[src/rtl/riscv_pkg.sv]
// rtl/riscv_pkg.sv - shared constants and helpers for the instruction-fetch stage
//
// Purpose: default address width, the canonical NOP encoding substituted for
// faulting fetches, and a constant-foldable ceil(log2) used to size counters.
// Ports: none (package).
package riscv_pkg;

  localparam int unsigned XLEN_DEFAULT = 32;
  localparam logic [31:0] NOP_INSTR    = 32'h0000_0013;

  // ceil(log2(n)); clog2(1) = 0. Loop bound keeps it elaboration-friendly.
  function automatic int unsigned clog2(input int unsigned n);
    int unsigned r;
    r = 0;
    for (int unsigned i = 0; i < 32; i++) begin
      if ((32'd1 << i) < n) r = i + 1;
    end
    return r;
  endfunction

endpackage

[src/rtl/fetch_fifo.sv]
// rtl/fetch_fifo.sv - synchronous FIFO with flush and occupancy count
//
// Purpose: generic in-order buffer; used for the outstanding-PC tags and for
// the fetch queue toward decode.
// Ports:
//   clk, rst      clock / asynchronous active-high reset
//   flush         empties the FIFO; wins over push and pop
//   push_i        write push_data_i (ignored when full unless popping)
//   pop_i         remove head (ignored when empty)
//   pop_data_o    head entry (undefined when empty)
//   count_o       number of stored entries, 0..DEPTH
module fetch_fifo
  import riscv_pkg::*;
#(
  parameter type         T     = logic,
  parameter int unsigned DEPTH = 4,
  localparam int unsigned AW   = clog2(DEPTH),
  localparam int unsigned CW   = clog2(DEPTH + 1)
) (
  input  logic          clk,
  input  logic          rst,
  input  logic          flush,
  input  logic          push_i,
  input  T              push_data_i,
  input  logic          pop_i,
  output T              pop_data_o,
  output logic [CW-1:0] count_o
);

  T              mem_q [DEPTH];
  logic [AW-1:0] wr_q, wr_d, rd_q, rd_d;
  logic [CW-1:0] cnt_q, cnt_d;
  logic          do_push, do_pop;

  always_comb begin
    do_pop  = pop_i && (cnt_q != '0);
    do_push = push_i && ((cnt_q != CW'(DEPTH)) || do_pop);
    wr_d    = wr_q;
    rd_d    = rd_q;
    cnt_d   = cnt_q;
    if (flush) begin
      wr_d  = '0;
      rd_d  = '0;
      cnt_d = '0;
    end else begin
      // DEPTH is a power of two, so the pointers wrap naturally.
      if (do_push) wr_d = wr_q + AW'(1);
      if (do_pop)  rd_d = rd_q + AW'(1);
      cnt_d = cnt_q + CW'(do_push) - CW'(do_pop);
    end
  end

  always_ff @(posedge clk or posedge rst) begin
    if (rst) begin
      wr_q  <= '0;
      rd_q  <= '0;
      cnt_q <= '0;
    end else begin
      wr_q  <= wr_d;
      rd_q  <= rd_d;
      cnt_q <= cnt_d;
    end
  end

  // Storage carries no reset; readers qualify the head with count_o.
  always_ff @(posedge clk) begin
    if (do_push && !flush) mem_q[wr_q] <= push_data_i;
  end

  assign pop_data_o = mem_q[rd_q];
  assign count_o    = cnt_q;

endmodule

[src/rtl/if_fetch_unit.sv]
// rtl/if_fetch_unit.sv - instruction-fetch stage with variable-latency memory port
//
// Purpose: holds the PC, issues in-order fetches, pairs responses with their
// PCs and queues {pc, instr, fault} toward decode. Redirects flush all work
// and silently drop responses still owed for the old stream.
// Ports:
//   clk, rst                          clock / asynchronous active-high reset
//   redirect_valid_i, redirect_pc_i   load new PC (low two bits cleared), flush
//   imem_req_valid_o/ready_i/addr_o   fetch request handshake
//   imem_rsp_valid_i/data_i/err_i     in-order fetch response
//   if_valid_o, id_ready_i            decode handshake
//   pc_o, instr_o, fault_o            head entry (NOP substituted on fault)
module if_fetch_unit
  import riscv_pkg::*;
#(
  parameter int unsigned     XLEN       = XLEN_DEFAULT,
  parameter logic [XLEN-1:0] RESET_PC   = '0,
  parameter int unsigned     FBUF_DEPTH = 4
) (
  input  logic            clk,
  input  logic            rst,
  input  logic            redirect_valid_i,
  input  logic [XLEN-1:0] redirect_pc_i,
  output logic            imem_req_valid_o,
  input  logic            imem_req_ready_i,
  output logic [XLEN-1:0] imem_req_addr_o,
  input  logic            imem_rsp_valid_i,
  input  logic [31:0]     imem_rsp_data_i,
  input  logic            imem_rsp_err_i,
  output logic            if_valid_o,
  input  logic            id_ready_i,
  output logic [XLEN-1:0] pc_o,
  output logic [31:0]     instr_o,
  output logic            fault_o
);

  localparam int unsigned CW = clog2(FBUF_DEPTH + 1);
  localparam int unsigned SW = CW + 2;

  typedef struct packed {
    logic [XLEN-1:0] pc;
    logic [31:0]     instr;
    logic            fault;
  } fetch_entry_t;

  logic            rst_q;
  logic [XLEN-1:0] pc_q, pc_d;
  logic [CW-1:0]   inflight_q, inflight_d;
  logic [CW-1:0]   drop_q, drop_d;
  logic [CW-1:0]   tag_count, q_count;
  logic [XLEN-1:0] tag_head;
  fetch_entry_t    q_head, q_push_data;
  logic [SW-1:0]   credit_used;
  logic            req_fire, rsp_drop, rsp_take, q_pop;

  assign if_valid_o      = (q_count != '0);
  assign imem_req_addr_o = pc_q;

  always_comb begin
    // Credits come from registered state only, so the request never depends
    // combinationally on decode readiness or memory responses.
    credit_used      = SW'(inflight_q) + SW'(drop_q) + SW'(q_count);
    imem_req_valid_o = !rst_q && !redirect_valid_i && (credit_used < SW'(FBUF_DEPTH));
    req_fire         = imem_req_valid_o && imem_req_ready_i;
    rsp_drop         = imem_rsp_valid_i && (drop_q != '0);
    rsp_take         = imem_rsp_valid_i && (drop_q == '0) && (inflight_q != '0);
    q_pop            = if_valid_o && id_ready_i && !redirect_valid_i;

    q_push_data.pc    = tag_head;
    q_push_data.instr = imem_rsp_err_i ? NOP_INSTR : imem_rsp_data_i;
    q_push_data.fault = imem_rsp_err_i;

    pc_d       = pc_q;
    inflight_d = inflight_q;
    drop_d     = drop_q;
    if (redirect_valid_i) begin
      pc_d       = redirect_pc_i & ~XLEN'(3);
      inflight_d = '0;
      // Everything still owed by memory becomes junk; a response arriving
      // this very cycle settles one of those debts already.
      drop_d     = drop_q + inflight_q - CW'(rsp_drop || rsp_take);
    end else begin
      if (req_fire) pc_d = pc_q + XLEN'(4);
      inflight_d = inflight_q + CW'(req_fire) - CW'(rsp_take);
      if (rsp_drop) drop_d = drop_q - CW'(1);
    end
  end

  always_ff @(posedge clk or posedge rst) begin
    if (rst) begin
      rst_q      <= 1'b1;
      pc_q       <= RESET_PC;
      inflight_q <= '0;
      drop_q     <= '0;
    end else begin
      rst_q      <= 1'b0;
      pc_q       <= pc_d;
      inflight_q <= inflight_d;
      drop_q     <= drop_d;
    end
  end

  fetch_fifo #(.T(logic [XLEN-1:0]), .DEPTH(FBUF_DEPTH)) u_tag_fifo (
    .clk         (clk),
    .rst         (rst),
    .flush       (redirect_valid_i),
    .push_i      (req_fire),
    .push_data_i (pc_q),
    .pop_i       (rsp_take),
    .pop_data_o  (tag_head),
    .count_o     (tag_count)
  );

  fetch_fifo #(.T(fetch_entry_t), .DEPTH(FBUF_DEPTH)) u_fetch_queue (
    .clk         (clk),
    .rst         (rst),
    .flush       (redirect_valid_i),
    .push_i      (rsp_take),
    .push_data_i (q_push_data),
    .pop_i       (q_pop),
    .pop_data_o  (q_head),
    .count_o     (q_count)
  );

  // Queue storage is unreset, so present reset-like values whenever empty.
  assign pc_o    = if_valid_o ? q_head.pc    : '0;
  assign instr_o = if_valid_o ? q_head.instr : NOP_INSTR;
  assign fault_o = if_valid_o && q_head.fault;

  a_rsp_expected: assert property (@(posedge clk) disable iff (rst)
    imem_rsp_valid_i |-> (inflight_q != '0 || drop_q != '0));

  a_tag_tracks_inflight: assert property (@(posedge clk) disable iff (rst)
    tag_count == inflight_q);

  a_req_held_stable: assert property (@(posedge clk) disable iff (rst)
    (imem_req_valid_o && !imem_req_ready_i) |=>
      (redirect_valid_i || (imem_req_valid_o && imem_req_addr_o == $past(imem_req_addr_o))));

endmodule

[config.mk]
export PLATFORM = ihp-sg13g2
export DESIGN_NAME = if_fetch_unit
export DESIGN_NICKNAME = d
export VERILOG_FILES = /design/src/rtl/riscv_pkg.sv /design/src/rtl/fetch_fifo.sv /design/src/rtl/if_fetch_unit.sv
export SDC_FILE = /design/constraint.sdc
export NUM_CORES = 1
export LEC_CHECK = 0
export BUFFER_PORTS_ARGS = -buffer_cell sg13g2_buf_4
export CAP_MARGIN = 20
export CORE_UTILIZATION = 55
export CTS_CLUSTER_DIAMETER = 150
export DETAILED_ROUTE_END_ITERATION = 10
export PLACE_DENSITY = 0.77
export SYNTH_ARGS = -nofsm -noshare
export SYNTH_HDL_FRONTEND = slang
export SYNTH_SLANG_ARGS = --single-unit
[constraint.sdc]
create_clock -name clk -period 1.9 [get_ports clk]
set_input_delay 0.38 -clock clk [delete_from_list [all_inputs] [get_ports clk]]
set_output_delay 0.38 -clock clk [all_outputs]
set_load 0.02 [all_outputs]
# ---- Word-level counts from Yosys, hierarchy flattened
# Memory sizes are Yosys's and may differ from the RTL's.
# Index checks and enable logic that the tools add are counted.
dict set report classes {
  muxes 22
  magnitude_cmp 1
  bitwise_logic 0
  n_eq_ne 2
  n_reduce_logical 31
  n_shift 0
  mul 0
  addsub 16
  div_mod_pow 0
}
# op count
set op_table {}
lappend op_table {{$mux W32} 5}
lappend op_table {{$add A32 B3 Y32 const B} 1}
lappend op_table {{$mux W2} 8}
lappend op_table {{$logic_and A1 B1 Y1} 15}
lappend op_table {{$mux W3} 5}
lappend op_table {{$reduce_bool A2 Y1} 6}
lappend op_table {{$reduce_bool A3 Y1} 4}
lappend op_table {{$sub A3 B1 Y3} 4}
lappend op_table {{$add A3 B1 Y3} 3}
lappend op_table {{$add A2 B1 Y2 const B} 4}
lappend op_table {{$ne A3 B3 Y1 const B} 2}
lappend op_table {{$add A4 B3 Y5} 1}
lappend op_table {{$lt A5 B3 Y1 const B} 1}
lappend op_table {{$add A3 B3 Y4} 1}
lappend op_table {{$mux W1} 4}
lappend op_table {{$add A3 B3 Y3} 1}
lappend op_table {{$logic_not A3 Y1} 1}
lappend op_table {{$logic_or A1 B1 Y1} 3}
lappend op_table {{$sub A3 B1 Y3 const B} 1}
lappend op_table {{$logic_not A1 Y1} 2}
dict set report totals {
  latch_bits 0
  regBits 53
  mem_bits_rw 388
  romBits 0
  out_inout_bits 99
  mem_count 2
}
# name depth width rd rd_clocked_by_memory_dff write_ports line_no
set mem_list {}
lappend mem_list {u_fetch_queue.mem_q 4 65 1 0 1 fetch_fifo.sv:30} ;# T mem_q [DEPTH];
lappend mem_list {u_tag_fifo.mem_q 4 32 1 0 1 fetch_fifo.sv:30}

# ---- Logic depth before layout (Yosys ltp)
# Gate-level depths: netlist of the first run.
dict set report logic_depth {
  depth_word 9
  depth_mapped 11
  ltp_nobuf 6
}

# ---- Hierarchy
# Synthesis of the first run repeated with hierarchy kept, for this count alone.
dict set report hier_totals {
  hier_cells 1532
  area_unflattened_um2 38941.9
}
# module seq_area_each_um2 cells_per_inst area_each_um2 instances
set by_module_without_submodules {}
lappend by_module_without_submodules {{fetch_fifo (u_fetch_queue)} 13080.0 690 21934.2 1}
lappend by_module_without_submodules {{fetch_fifo (u_tag_fifo)} 6613.5 371 11158.6 1}
lappend by_module_without_submodules {if_fetch_unit 1812.6 471 5849.1 1}

# ---- Worst setup path after synthesis of the first run
# OpenSTA, ideal clock, no wires.
dict set report synth_timing {
  path_kind {flip-flop to flip-flop}
  from {reg pc_q[5] (netlist: imem_req_addr_o[5])}
  to {reg pc_q[31] (netlist: imem_req_addr_o[31])}
  synth_period_minus_slack_ps 1541
  path_slack_ps 359
  stages_incl_launch_ff 12
  t_required_ps 1779
  arrival_time_ps 1420
  cell_sequence {dfrbpq_1 -> buf_16 -> nand4_1 -> buf_4 -> nor3_2 -> buf_8 -> and4_1 -> buf_4 -> and4_1 -> buf_2 -> nand4_1 -> nor2b_1}
}
dict set report synth_between {
  elab_chain_len 3
}
# item line_no
set synth_rtl {}
lappend synth_rtl {{start: declaration} if_fetch_unit.sv:47} ;# logic [XLEN-1:0] pc_q, pc_d;
lappend synth_rtl {{start signal: assignment} if_fetch_unit.sv:97} ;# pc_q <= pc_d;
lappend synth_rtl {{$add A32 B3 Y32} if_fetch_unit.sv:83} ;# if (req_fire) pc_d = pc_q + XLEN'(4);
lappend synth_rtl {{$mux W32} if_fetch_unit.sv:83}
lappend synth_rtl {{$mux W32} if_fetch_unit.sv:76} ;# if (redirect_valid_i) begin
# Every way passes these cells. The select of a mux whose other input is x is not followed.
# A chain may end at the register's enable or synchronous reset.

# ---- Worst setup path after layout of the first run
dict set report layout_timing {
  from {reg u_fetch_queue.rd_q[0]}
  to {out instr_o[8]}
}
dict set report layout_between {
  elab_chain_len 2
}
# item line_no
set layout_rtl {}
lappend layout_rtl {{start: declaration} fetch_fifo.sv:31} ;# logic [AW-1:0] wr_q, wr_d, rd_q, rd_d;
lappend layout_rtl {{start signal: assignment} fetch_fifo.sv:60} ;# rd_q <= rd_d;
lappend layout_rtl {{$mem_v2 Z4 W65} --}
lappend layout_rtl {{$mux W32} if_fetch_unit.sv:127} ;# assign instr_o = if_valid_o ? q_head.instr : NOP_INSTR;
lappend layout_rtl {{end: declaration} if_fetch_unit.sv:33} ;# output logic [31:0] instr_o,
# Every way passes these cells.

==> reports/metrics.yaml, run 1 <==
outcome: "completed"
final_nets: 2303
htreeDepth: 3
drt_pass1_iterations: 5
r2r_end: "u_fetch_queue.mem_q[1][18]"
insertedDiodeCount: 0
syn_area_sq_um: 37400
cts_buffer_depth: 3
die-area_sq_um: 87400
avgSynthCellArea_sq_um: 23.3
rr_worst_depth: 9
synth_largest_area_cell: "dfrbpq_1"
grt_max_degree: 9
worst_pin_slew_ns: 0.357
drt_iter0_markers: 649
globalRouteOverflowTotal: 0
io_pins: 170
p_int_uw: 19700
port_buffers: 163
clock_latency_ns: 0.35
ctsHoldBuffers: 0
crit_top_cell: "buf_2"
hp-class: "input pin to flop"
post_drt_via_cell_ratio: 5.93
finalSetupTns_ns: 0
cts-root-buf: "buf_8"
cts_tree: "built"
synth-seq-cells: 423
core_sq_um: 66900
cp_data_required_time_ns: 1.52
p_comb_share_pct: 10.7
fin_area_sq_um: 44700
synth_top_area_share_pct: 55.4
area_delta_synth_final_pct: 19.7
startpoint: "u_fetch_queue.rd_q[0]"
start_kind: "flop"
crit_type: "flop to output pin"
multiInputGateArea_sq_um: 14300
drive_gt1_share_pct: 13.6
synthCells: 1603
drv_fanout: 0
vias: 13200
critPathMaxStageDelay_ns: 0.28
slew_violations: 0
ff_latch_area_sq_um: 20700
finalCritPeriodShare_pct: 94.0
taps: 0
reg2reg_from: "drop_q[1]"
drcViolationCount: 0
postCtsResizedCells: 5
crit_chain: "buf_2 -> buf_2 -> mux4_1 -> nor2b_1 -> buf_4"
ant_nets: 0
die_h_microns: 296
min_to: "imem_req_addr_o[14]"
power_frac_clock_pct: 30.0
ir_drop_v: 0.0189
yosysWarningCount: 1
arrival_ns: 1.41
fillers: 2924
dpl.hpwl_microns: 49200
crit_fanout: 8
fmax_ghz: 0.560
switchingPower_uw: 3980
endpoint_kind: "output pin"
switching_share_pct: 16.8
power_density_nw_per_um2: 529
cts_setup_buffers: 0
routedWlPerCell_microns: 28.6
yosysSeqAreaShare_pct: 55.4
worstHoldStart: "redirect_pc_i[14]"
max_slew_margin_pct: 85.8
place_congestion: 0.540
reg2reg_slack_ns: 0.18
cts_sinks: 423
cts_made_buffers: 62
grt_pass1_wl_microns: 99700
setup_viol: 0
cellLeakagePower_uw: 1.71
initial_core_util_pct: 55.9
first_global_vias: 14200
min_path_cells: 3
core.rowCount: 68
routed_wl_microns: 63900
min_period_ns: 1.79
critPathSlowestCell: "mux4_1"
antenna_found_initial: 0
die_x_microns: 296
placed_area_sq_um: 41900
max_cap_viol_count: 0
yosys.cell_types.count: 40
hold_violations: 0
synthTopCellsByArea: "dfrbpq_1, mux2_1, mux4_1, o21ai_1, nor2b_1"
grt_setup_unrepaired: "no"
utilization_pct: 66.9
finClkSkew_ns: 0.0165
track_usage_pct: 9.40
p_seq_share_pct: 59.2
clk_pin_slew_worst_paths_ns: 0.03
-- synthesized netlist by cell type --
master      n
dfrbpq_1  423
mux2_1    296
nand2_1   112
o21ai_1   106
nor2b_1    98
mux4_1     93
buf_1      70
nor2_1     48
buf_2      37
buf_4      37
nand2b_1   36
buf_8      32
a21oi_1    27
inv_1      26
nand3_1    25
and2_1     22
a22oi_1    17
nand4_1    13
nor3_1     13
xnor2_1    13
a221oi_1   11
and3_1      7
nor4_1      7
or2_1       5
xor2_1      4
a21o_1      3
and4_1      3
nand3b_1    3
nor3_2      3
buf_16      2
or4_1       2
a21oi_2     1
and3_2      1
inv_2       1
nand2_2     1
nor2_2      1
nor4_2      1
or3_1       1
tiehi       1
tielo       1
-- metrics by stage --
stage / total power (uW) / cells / setup slack (ns) / hold slack [ns]
after global routing: 24400 / 2234 / 0.00226 / 0.182
after global placement: 16500 / 2168 / 0.145 / 0.271
after detailed placement: 16600 / 2168 / 0.0611 / 0.277
after floorplan: 16000 / 1978 / 0.359 / 0.262
after CTS: 23700 / 2234 / 0.0159 / 0.176
final: 23700 / 2234 / 0.114 / 0.213
-- logic make-up after synthesis --
| kind of cell | Yosys count | share of synthesized area [%] |
|---|---|---|
| mux | 389 | 23.8 |
| simple gates | 402 | 9.37 |
| other cells | 2 | 0.0388 |
| flops | 423 | 55.4 |
| xor+xnor | 17 | 0.660 |
| buf+inv | 205 | 6.35 |
| compound gates | 165 | 4.29 |
-- layout make-up --
type | instances | area share [%]
Tie cell | 377 | 6.12
Clock inverter | 1 | 0.0122
Sequential cell | 423 | 46.3
Multi-Input combinational cell | 973 | 31.9
Clock buffer | 65 | 6.15
Inverter | 27 | 0.333
Timing Repair Buffer | 368 | 9.16
-- power groups by stage --
stage | logic, uW | clock network (uW) | registers (uW)
after detailed placement | 2530 | 0 | 14100
after global routing | 2770 | 7480 | 14100
after CTS | 2540 | 7160 | 14000
final | 2540 | 7110 | 14000
after floorplan | 2040 | 0 | 13900
after global placement | 2470 | 0 | 14100
-- critical path, delay by kind of cell, from the launching register on --
family        cells  cell delay [ns]
buf+inv           3             0.49
flops             1             0.19
mux               1             0.28
simple gates      1             0.09
-- worst max-delay path by stage --
stage	to
after floorplan	imem_req_addr_o[31]
after detailed placement	imem_req_addr_o[3]
after CTS	pc_o[6]
after global routing	instr_o[23]
after global placement	u_tag_fifo.mem_q[2][28]
final	instr_o[8]
-- cells in the final DEF (no fill, tap or decap), types with 48 or more instances in the layout --
cell / netlist / final
dfrbpq_1: 423 / 422
tiehi: 1 / 373
mux2_1: 296 / 296
buf_4: 37 / 171
buf_1: 70 / 142
nand2_1: 112 / 112
o21ai_1: 106 / 106
nor2b_1: 98 / 97
mux4_1: 93 / 93
buf_16: 2 / 56
buf_2: 37 / 49
nor2_1: 48 / 48
-- registers in the layout, summed over array words and instances (netlist names) --
| signal | cells |
|---|---|
| drop_q | 3 |
| u_fetch_queue.wr_q | 2 |
| u_tag_fifo.count_o | 3 |
| rst_q | 1 |
| imem_req_addr_o | 30 |
| u_tag_fifo.wr_q | 2 |
| u_tag_fifo.mem_q | 120 |
| u_fetch_queue.rd_q | 2 |
| inflight_q | 3 |
| u_fetch_queue.mem_q | 252 |
| u_fetch_queue.count_o | 3 |
| u_tag_fifo.rd_q | 2 |
-- metal layers --
layer	GRT usage, %	part of all wire, %	vias to the layer above	routed length [microns]
Metal5	0	0	-	0
Metal1	-	-	6969	-
Metal2	22.7	53	6078	34000
Metal3	15.5	45	198	28900
Metal4	0.0389	1.5	0	927
Power figures use the tool's default switching activity.
==> run 2: changes to the inputs <==
--- a/config.mk
+++ b/config.mk
@@ -8,6 +8,7 @@
 export BUFFER_PORTS_ARGS = -buffer_cell sg13g2_buf_4
 export CAP_MARGIN = 20
 export CORE_UTILIZATION = 55
+export CTS_BUF_LIST = sg13g2_buf_16
 export CTS_CLUSTER_DIAMETER = 150
 export DETAILED_ROUTE_END_ITERATION = 10
 export PLACE_DENSITY = 0.77
==> run 2 against run 1 <==
Register-to-register slack barely moved. Clock power up 5.9%. Utilization is 0.23 points higher. Power increased by 1.8%. Fmax increased by 0.81%. Largest power group unchanged. Highest routed layer is now Metal5.
==> reports/metrics.yaml, run 2 (synthesis results as in run 1) <==
place_congestion: 0.540  # unchanged
crit_chain: "buf_1 -> nor3_1 -> buf_8 -> buf_2 -> buf_1 -> nor2b_1 -> buf_4"
crit_top_cell: "buf_1"
cp_data_required_time_ns: 1.52  # about the same
finClkSkew_ns: 0.00715  # -0.00936 ns
utilization_pct: 67.1  # +0.23 points
largest_reg_flops: 252  # unchanged
die-area_sq_um: 87400  # unchanged
post_drt_via_cell_ratio: 5.90  # -0.53%
cellLeakagePower_uw: 1.71  # about the same
fmax_ghz: 0.565  # +0.81%
r2r_end: "imem_req_addr_o[3]"
crit_type: "flop to output pin"
globalRouteOverflowTotal: 0  # unchanged
critPathSlowestCell: "dfrbpq_1"
power.total_uw: 24100  # +1.8%
htreeDepth: 3  # unchanged
rr_worst_depth: 9  # unchanged
hold_violations: 0  # unchanged
place_ws_ns: 0.0611  # unchanged
outcome: "completed"
ir_drop_v: 0.0141  # -26%
grt_pass1_wl_microns: 100000  # +0.31%
final_nets: 2303  # unchanged
core_sq_um: 66900  # unchanged
routedWlPerCell_microns: 28.6  # +0.20%
track_usage_pct: 9.45  # +0.051 points
reg2reg_slack_ns: 0.17  # about the same
min_to: "imem_req_addr_o[14]"
final_cell_mix: "dfrbpq_1, tiehi, mux2_1, buf_4, buf_1"
arrival_ns: 1.39  # -0.02 ns
worst_pin_slew_ns: 0.361  # +0.00368 ns
drt_iter0_markers: 635  # -2.2%
cts_buffer_depth: 3  # unchanged
port_buffers: 163  # unchanged
switching_share_pct: 16.7  # -0.10 points
min_path_cells: 3  # unchanged
reg2reg_from: "inflight_q[1]"
initial_core_util_pct: 55.9  # unchanged
finalSetupTns_ns: 0  # unchanged
worstHoldStart: "redirect_pc_i[14]"
p_int_uw: 20100  # +1.9%
placed_area_sq_um: 41900  # unchanged
critPathMaxStageDelay_ns: 0.20  # -0.08 ns
power_frac_clock_pct: 31.3  # +1.3 points
drive_gt1_share_pct: 13.4  # -0.18 points
crit_fanout: 8  # unchanged
drv_fanout: 0  # unchanged
drt_pass1_iterations: 5  # unchanged
power_density_nw_per_um2: 536  # +1.4%
cts-root-buf: "buf_16"
core.rowCount: 68  # unchanged
dpl.hpwl_microns: 49200  # unchanged
setup_ws_ns: 0.129  # +0.0143 ns
antenna_found_initial: 0  # unchanged
slew_violations: 0  # unchanged
io_pins: 170  # unchanged
top_register: "u_fetch_queue.mem_q"
insertedDiodeCount: 0  # unchanged
crit_buf_inv: 5  # +2
taps: 0  # unchanged
grt_max_degree: 9  # unchanged
clock_latency_ns: 0.28  # -0.07 ns
min_period_ns: 1.77  # -0.0143 ns
area_delta_synth_final_pct: 20.1
die_x_microns: 296  # unchanged
vias: 13200  # -0.53%
fin_area_sq_um: 44900  # +0.35%
max_slew_margin_pct: 85.6  # -0.15 points
max_cap_viol_count: 0  # unchanged
cts_tree: "built"
hp-class: "input pin to flop"
grt_setup_unrepaired: "yes"
die_h_microns: 296  # unchanged
ctsHoldBuffers: 0  # unchanged
clk_pin_slew_worst_paths_ns: 0.02  # about the same
switchingPower_uw: 4030  # +1.2%
drcViolationCount: 0  # unchanged
start_kind: "flop"
ant_nets: 0  # unchanged
cpLargestDelayFamily: "buffers and inverters"
setup_viol: 0  # unchanged
cts_sinks: 423  # unchanged
first_global_vias: 14200  # +0.18%
routed_wl_microns: 64000  # +0.20%
cts_made_buffers: 62  # unchanged
layout_commonest_cell: "dfrbpq_1"
endpoint_kind: "output pin"
p_seq_share_pct: 58.2  # -1.0 points
p_comb_share_pct: 10.5  # -0.2 points
finalCritPeriodShare_pct: 93.2  # -0.75 points
run 2: cell count changes in the layout (fill, tap and decap cells not counted), moves of 2 or more:
cell    before  now
buf_8       15    5
buf_16      56   65
buf_1      142  144
buf_4      171  169
run 2: worst min-delay path: cells and delay by family:
kind            cells  cell delay [ns]
compound gates      1             0.05
buf+inv             2             0.09
run 2: cell type report:
| cell class | count | area [sq um] |
|---|---|---|
| clock inverters | 1 | 5.44 |
| multi-input cells | 973 | 14300 |
| inverters | 27 | 149 |
| fillers | 2897 | 22000 |
| tie cells | 377 | 2740 |
| repair buffers | 368 | 4070 |
| clock buffers | 65 | 2950 |
| flip-flops and latches | 423 | 20700 |
run 2: metal layers:
metal   wire [microns]  global-route usage [%]
Metal2           34100                    22.9
Metal3           28900                    15.5
Metal4            1000                  0.0486
Metal5               4                       0
run 2: stage by stage:
step                hold slack (ns)  cells
finish                        0.272   2234
global route                  0.240   2234
CTS                           0.227   2234
detailed placement            0.277   2168
global placement              0.271   2168
floorplan                     0.262   1978
run 2: timing repair:
item,4_1_cts,5_1_grt
setup buffers,0,0
resized for setup,0,6
setup endpoints to repair,0,21
run 2: worst max-delay path by stage:
stage	end	depth (start not counted)	startpoint
final	pc_o[5]	7	u_fetch_queue.count_o[1]
after global routing	pc_o[5]	7	u_fetch_queue.count_o[1]
after CTS	instr_o[5]	5	u_fetch_queue.rd_q[0]
after detailed placement	imem_req_addr_o[3]	10	redirect_valid_i
after global placement	u_tag_fifo.mem_q[2][28]	8	redirect_valid_i
after floorplan	imem_req_addr_o[31]	11	imem_req_addr_o[5]
run 2: power by group through the flow:
stage	Sequential [uW]	Combinational [uW]	Clock, uW
final	14000	2540	7530
after global routing	14100	2770	7910
after CTS	14000	2550	7580
after detailed placement	14100	2530	0
after global placement	14100	2470	0
after floorplan	13900	2040	0
==> run 3: changes to the inputs <==
--- a/config.mk
+++ b/config.mk
@@ -7,11 +7,12 @@
 export LEC_CHECK = 0
 export BUFFER_PORTS_ARGS = -buffer_cell sg13g2_buf_4
 export CAP_MARGIN = 20
-export CORE_UTILIZATION = 55
+export CORE_UTILIZATION = 49
 export CTS_BUF_LIST = sg13g2_buf_16
 export CTS_CLUSTER_DIAMETER = 150
 export DETAILED_ROUTE_END_ITERATION = 10
-export PLACE_DENSITY = 0.77
+export HOLD_SLACK_MARGIN = 0.02
+export PLACE_DENSITY = 0.69
 export SYNTH_ARGS = -nofsm -noshare
 export SYNTH_HDL_FRONTEND = slang
 export SYNTH_SLANG_ARGS = --single-unit
==> run 3 against run 2 <==
Setup slack better by 0.0097 ns. Die area is 11% higher. Cell area is 0.17% higher. Routed wire length is 0.43% lower. Global-route usage is 0.85 points lower. Utilization is 7.2 points lower. Via count is 1.8% lower. Clock power is 0.7% higher.
==> reports/metrics.yaml, run 3 (synthesis results as in run 1) <==
outcome: "completed"
insertedDiodeCount: 0  # unchanged
critPathMaxStageDelay_ns: 0.26  # +0.06 ns
crit_buf_inv: 4  # -1
drcViolationCount: 0  # unchanged
min_path_cells: 3  # unchanged
cts_buffer_depth: 3  # unchanged
finalSetupTns_ns: 0  # unchanged
drive_gt1_share_pct: 13.9  # +0.55 points
power_density_nw_per_um2: 536  # about the same
cts_setup_buffers: 0  # unchanged
first_global_vias: 14400  # +1.4%
die_h_microns: 311  # +5.2%
min_to: "imem_req_addr_o[2]"
cts-root-buf: "buf_16"
fillers: 3583  # +24%
cts_tree: "built"
cts_made_buffers: 62  # unchanged
core.rowCount: 72  # +5.9%
crit_top_cell: "buf_4"
drt_pass1_iterations: 4  # -1
post_drt_via_cell_ratio: 5.82  # -1.3%
grt_pass1_wl_microns: 100000  # +0.45%
htreeDepth: 3  # unchanged
crit_fanout: 7  # -1
dpl.hpwl_microns: 49100  # -0.10%
p_int_uw: 20100  # about the same
reg2reg_slack_ns: 0.17  # about the same
max_cap_viol_count: 0  # unchanged
slew_violations: 0  # unchanged
setup_viol: 0  # unchanged
ant_nets: 0  # unchanged
clk_pin_slew_worst_paths_ns: 0.02  # about the same
final_nets: 2293  # -0.43%
grt_setup_unrepaired: "no"
start_kind: "flop"
switchingPower_uw: 4060  # +0.79%
globalRouteOverflowTotal: 0  # unchanged
placed_cells: 2158  # -0.46%
top_register: "u_fetch_queue.mem_q"
endpoint_kind: "output pin"
worst_pin_slew_ns: 0.410  # +0.0495 ns
power_frac_clock_pct: 31.4  # about the same
cpLargestDelayFamily: "buffers and inverters"
finalCritPeriodShare_pct: 92.7  # -0.51 points
hold_violations: 0  # unchanged
antenna_found_initial: 0  # unchanged
reg2reg_from: "drop_q[1]"
fmax_ghz: 0.568  # +0.55%
port_buffers: 163  # unchanged
track_usage_pct: 8.60  # -0.85 points
worstHoldStart: "redirect_pc_i[2]"
rr_worst_depth: 9  # unchanged
layout_commonest_cell: "dfrbpq_1"
cp_data_required_time_ns: 1.52  # about the same
largest_reg_flops: 252  # unchanged
hp-class: "input pin to flop"
area_delta_synth_final_pct: 20.3
r2r_end: "imem_req_addr_o[3]"
finClkSkew_ns: 0.00686  # -0.000288 ns
grt_max_degree: 9  # unchanged
initial_core_util_pct: 49.8  # -6.0 points
io_pins: 170  # unchanged
routed_wl_microns: 63700  # -0.43%
die_x_microns: 311  # +5.2%
core_sq_um: 75000  # +12%
ctsHoldBuffers: 0  # unchanged
place_congestion: 0.529  # -2.1%
vias: 12900  # -1.8%
ir_drop_v: 0.00942  # -33%
clock_latency_ns: 0.29  # about the same
p_seq_share_pct: 58.1  # about the same
final_cells: 2224  # -0.45%
crit_type: "flop to output pin"
switching_share_pct: 16.8  # +0.11 points
cts_sinks: 423  # unchanged
taps: 0  # unchanged
critPathSlowestCell: "mux4_1"
max_slew_margin_pct: 83.6  # -2.0 points
final_cell_mix: "dfrbpq_1, tiehi, mux2_1, buf_4, buf_1"
drv_fanout: 0  # unchanged
drt_iter0_markers: 533  # -16%
die-area_sq_um: 96800  # +11%
min_period_ns: 1.76  # -0.00970 ns
cellLeakagePower_uw: 2.20  # +29%
routedWlPerCell_microns: 28.7  # about the same
arrival_ns: 1.38  # about the same
p_comb_share_pct: 10.5  # about the same
crit_chain: "buf_4 -> buf_4 -> buf_1 -> mux4_1 -> nor2b_1 -> buf_4"
[run 3: cell count changes in the layout (fill, tap and decap cells not counted), sizes merged]
cell and change:
buf -10
[run 3: layout make-up]
| cell class | instances | area (sq um) | share of cell area (%) |
|---|---|---|---|
| flip-flops and latches | 423 | 20700 | 46.1 |
| multi-input cells | 973 | 14300 | 31.7 |
| clock inverters | 1 | 5.44 | 0.0121 |
| clock buffers | 65 | 2950 | 6.56 |
| repair buffers | 358 | 4140 | 9.21 |
| inverters | 27 | 149 | 0.331 |
| tie cells | 377 | 2740 | 6.08 |
[run 3: per-stage QoR]
stage / hold WS [ns] / cell area [sq um] / power (uW) / utilization, % / worst slack, ns
after CTS: 0.223 / 45000 / 24200 / 60.0 / 0.0154
final: 0.266 / 45000 / 24100 / 60.0 / 0.138
after floorplan: 0.262 / 40100 / 16000 / - / 0.359
after detailed placement: 0.279 / 42000 / 16600 / 56.0 / 0.0339
after global routing: 0.228 / 45000 / 24800 / 60.0 / 0.0111
after global placement: 0.271 / 42000 / 16600 / 56.0 / 0.0913
[run 3: tightest hold or removal path, stage by stage]
cell and delay (ns):
buf_4 0.06, nand2_1 0.04, o21ai_1 0.04
[run 3: how the worst max path moves through the flow]
stage,from,endpoint,slack (ns),depth (start not counted)
floorplan,imem_req_addr_o[5],imem_req_addr_o[31],0.36,11
global placement,redirect_valid_i,u_tag_fifo.mem_q[1][14],0.09,8
detailed placement,redirect_valid_i,u_tag_fifo.mem_q[1][7],0.03,8
CTS,u_fetch_queue.rd_q[1],pc_o[21],0.02,5
global route,u_fetch_queue.rd_q[0],instr_o[28],0.01,6
finish,u_fetch_queue.rd_q[0],instr_o[28],0.14,6
[run 3: timing repair]
action | CTS | global route
resized for setup | 1 | 6
gates cloned | 0 | 0
setup endpoints to repair | 1 | 35
[run 3: power by group through the flow]
stage | Clock, uW | Sequential, uW | Combinational (uW)
global placement | 0 | 14100 | 2480
CTS | 7620 | 14000 | 2540
floorplan | 0 | 13900 | 2040
finish | 7580 | 14000 | 2520
detailed placement | 0 | 14100 | 2530
global route | 7950 | 14100 | 2760
[run 3: metal layers]
metal | wire length, microns | share of wire, % | track usage (%) | vias to the layer above
Metal5 | 5 | 0.0078 | 0 | -
Metal4 | 513 | 0.81 | 0 | 2
Metal3 | 29800 | 47 | 14.6 | 123
Metal2 | 33400 | 52 | 20.3 | 5877
Metal1 | - | - | - | 6937
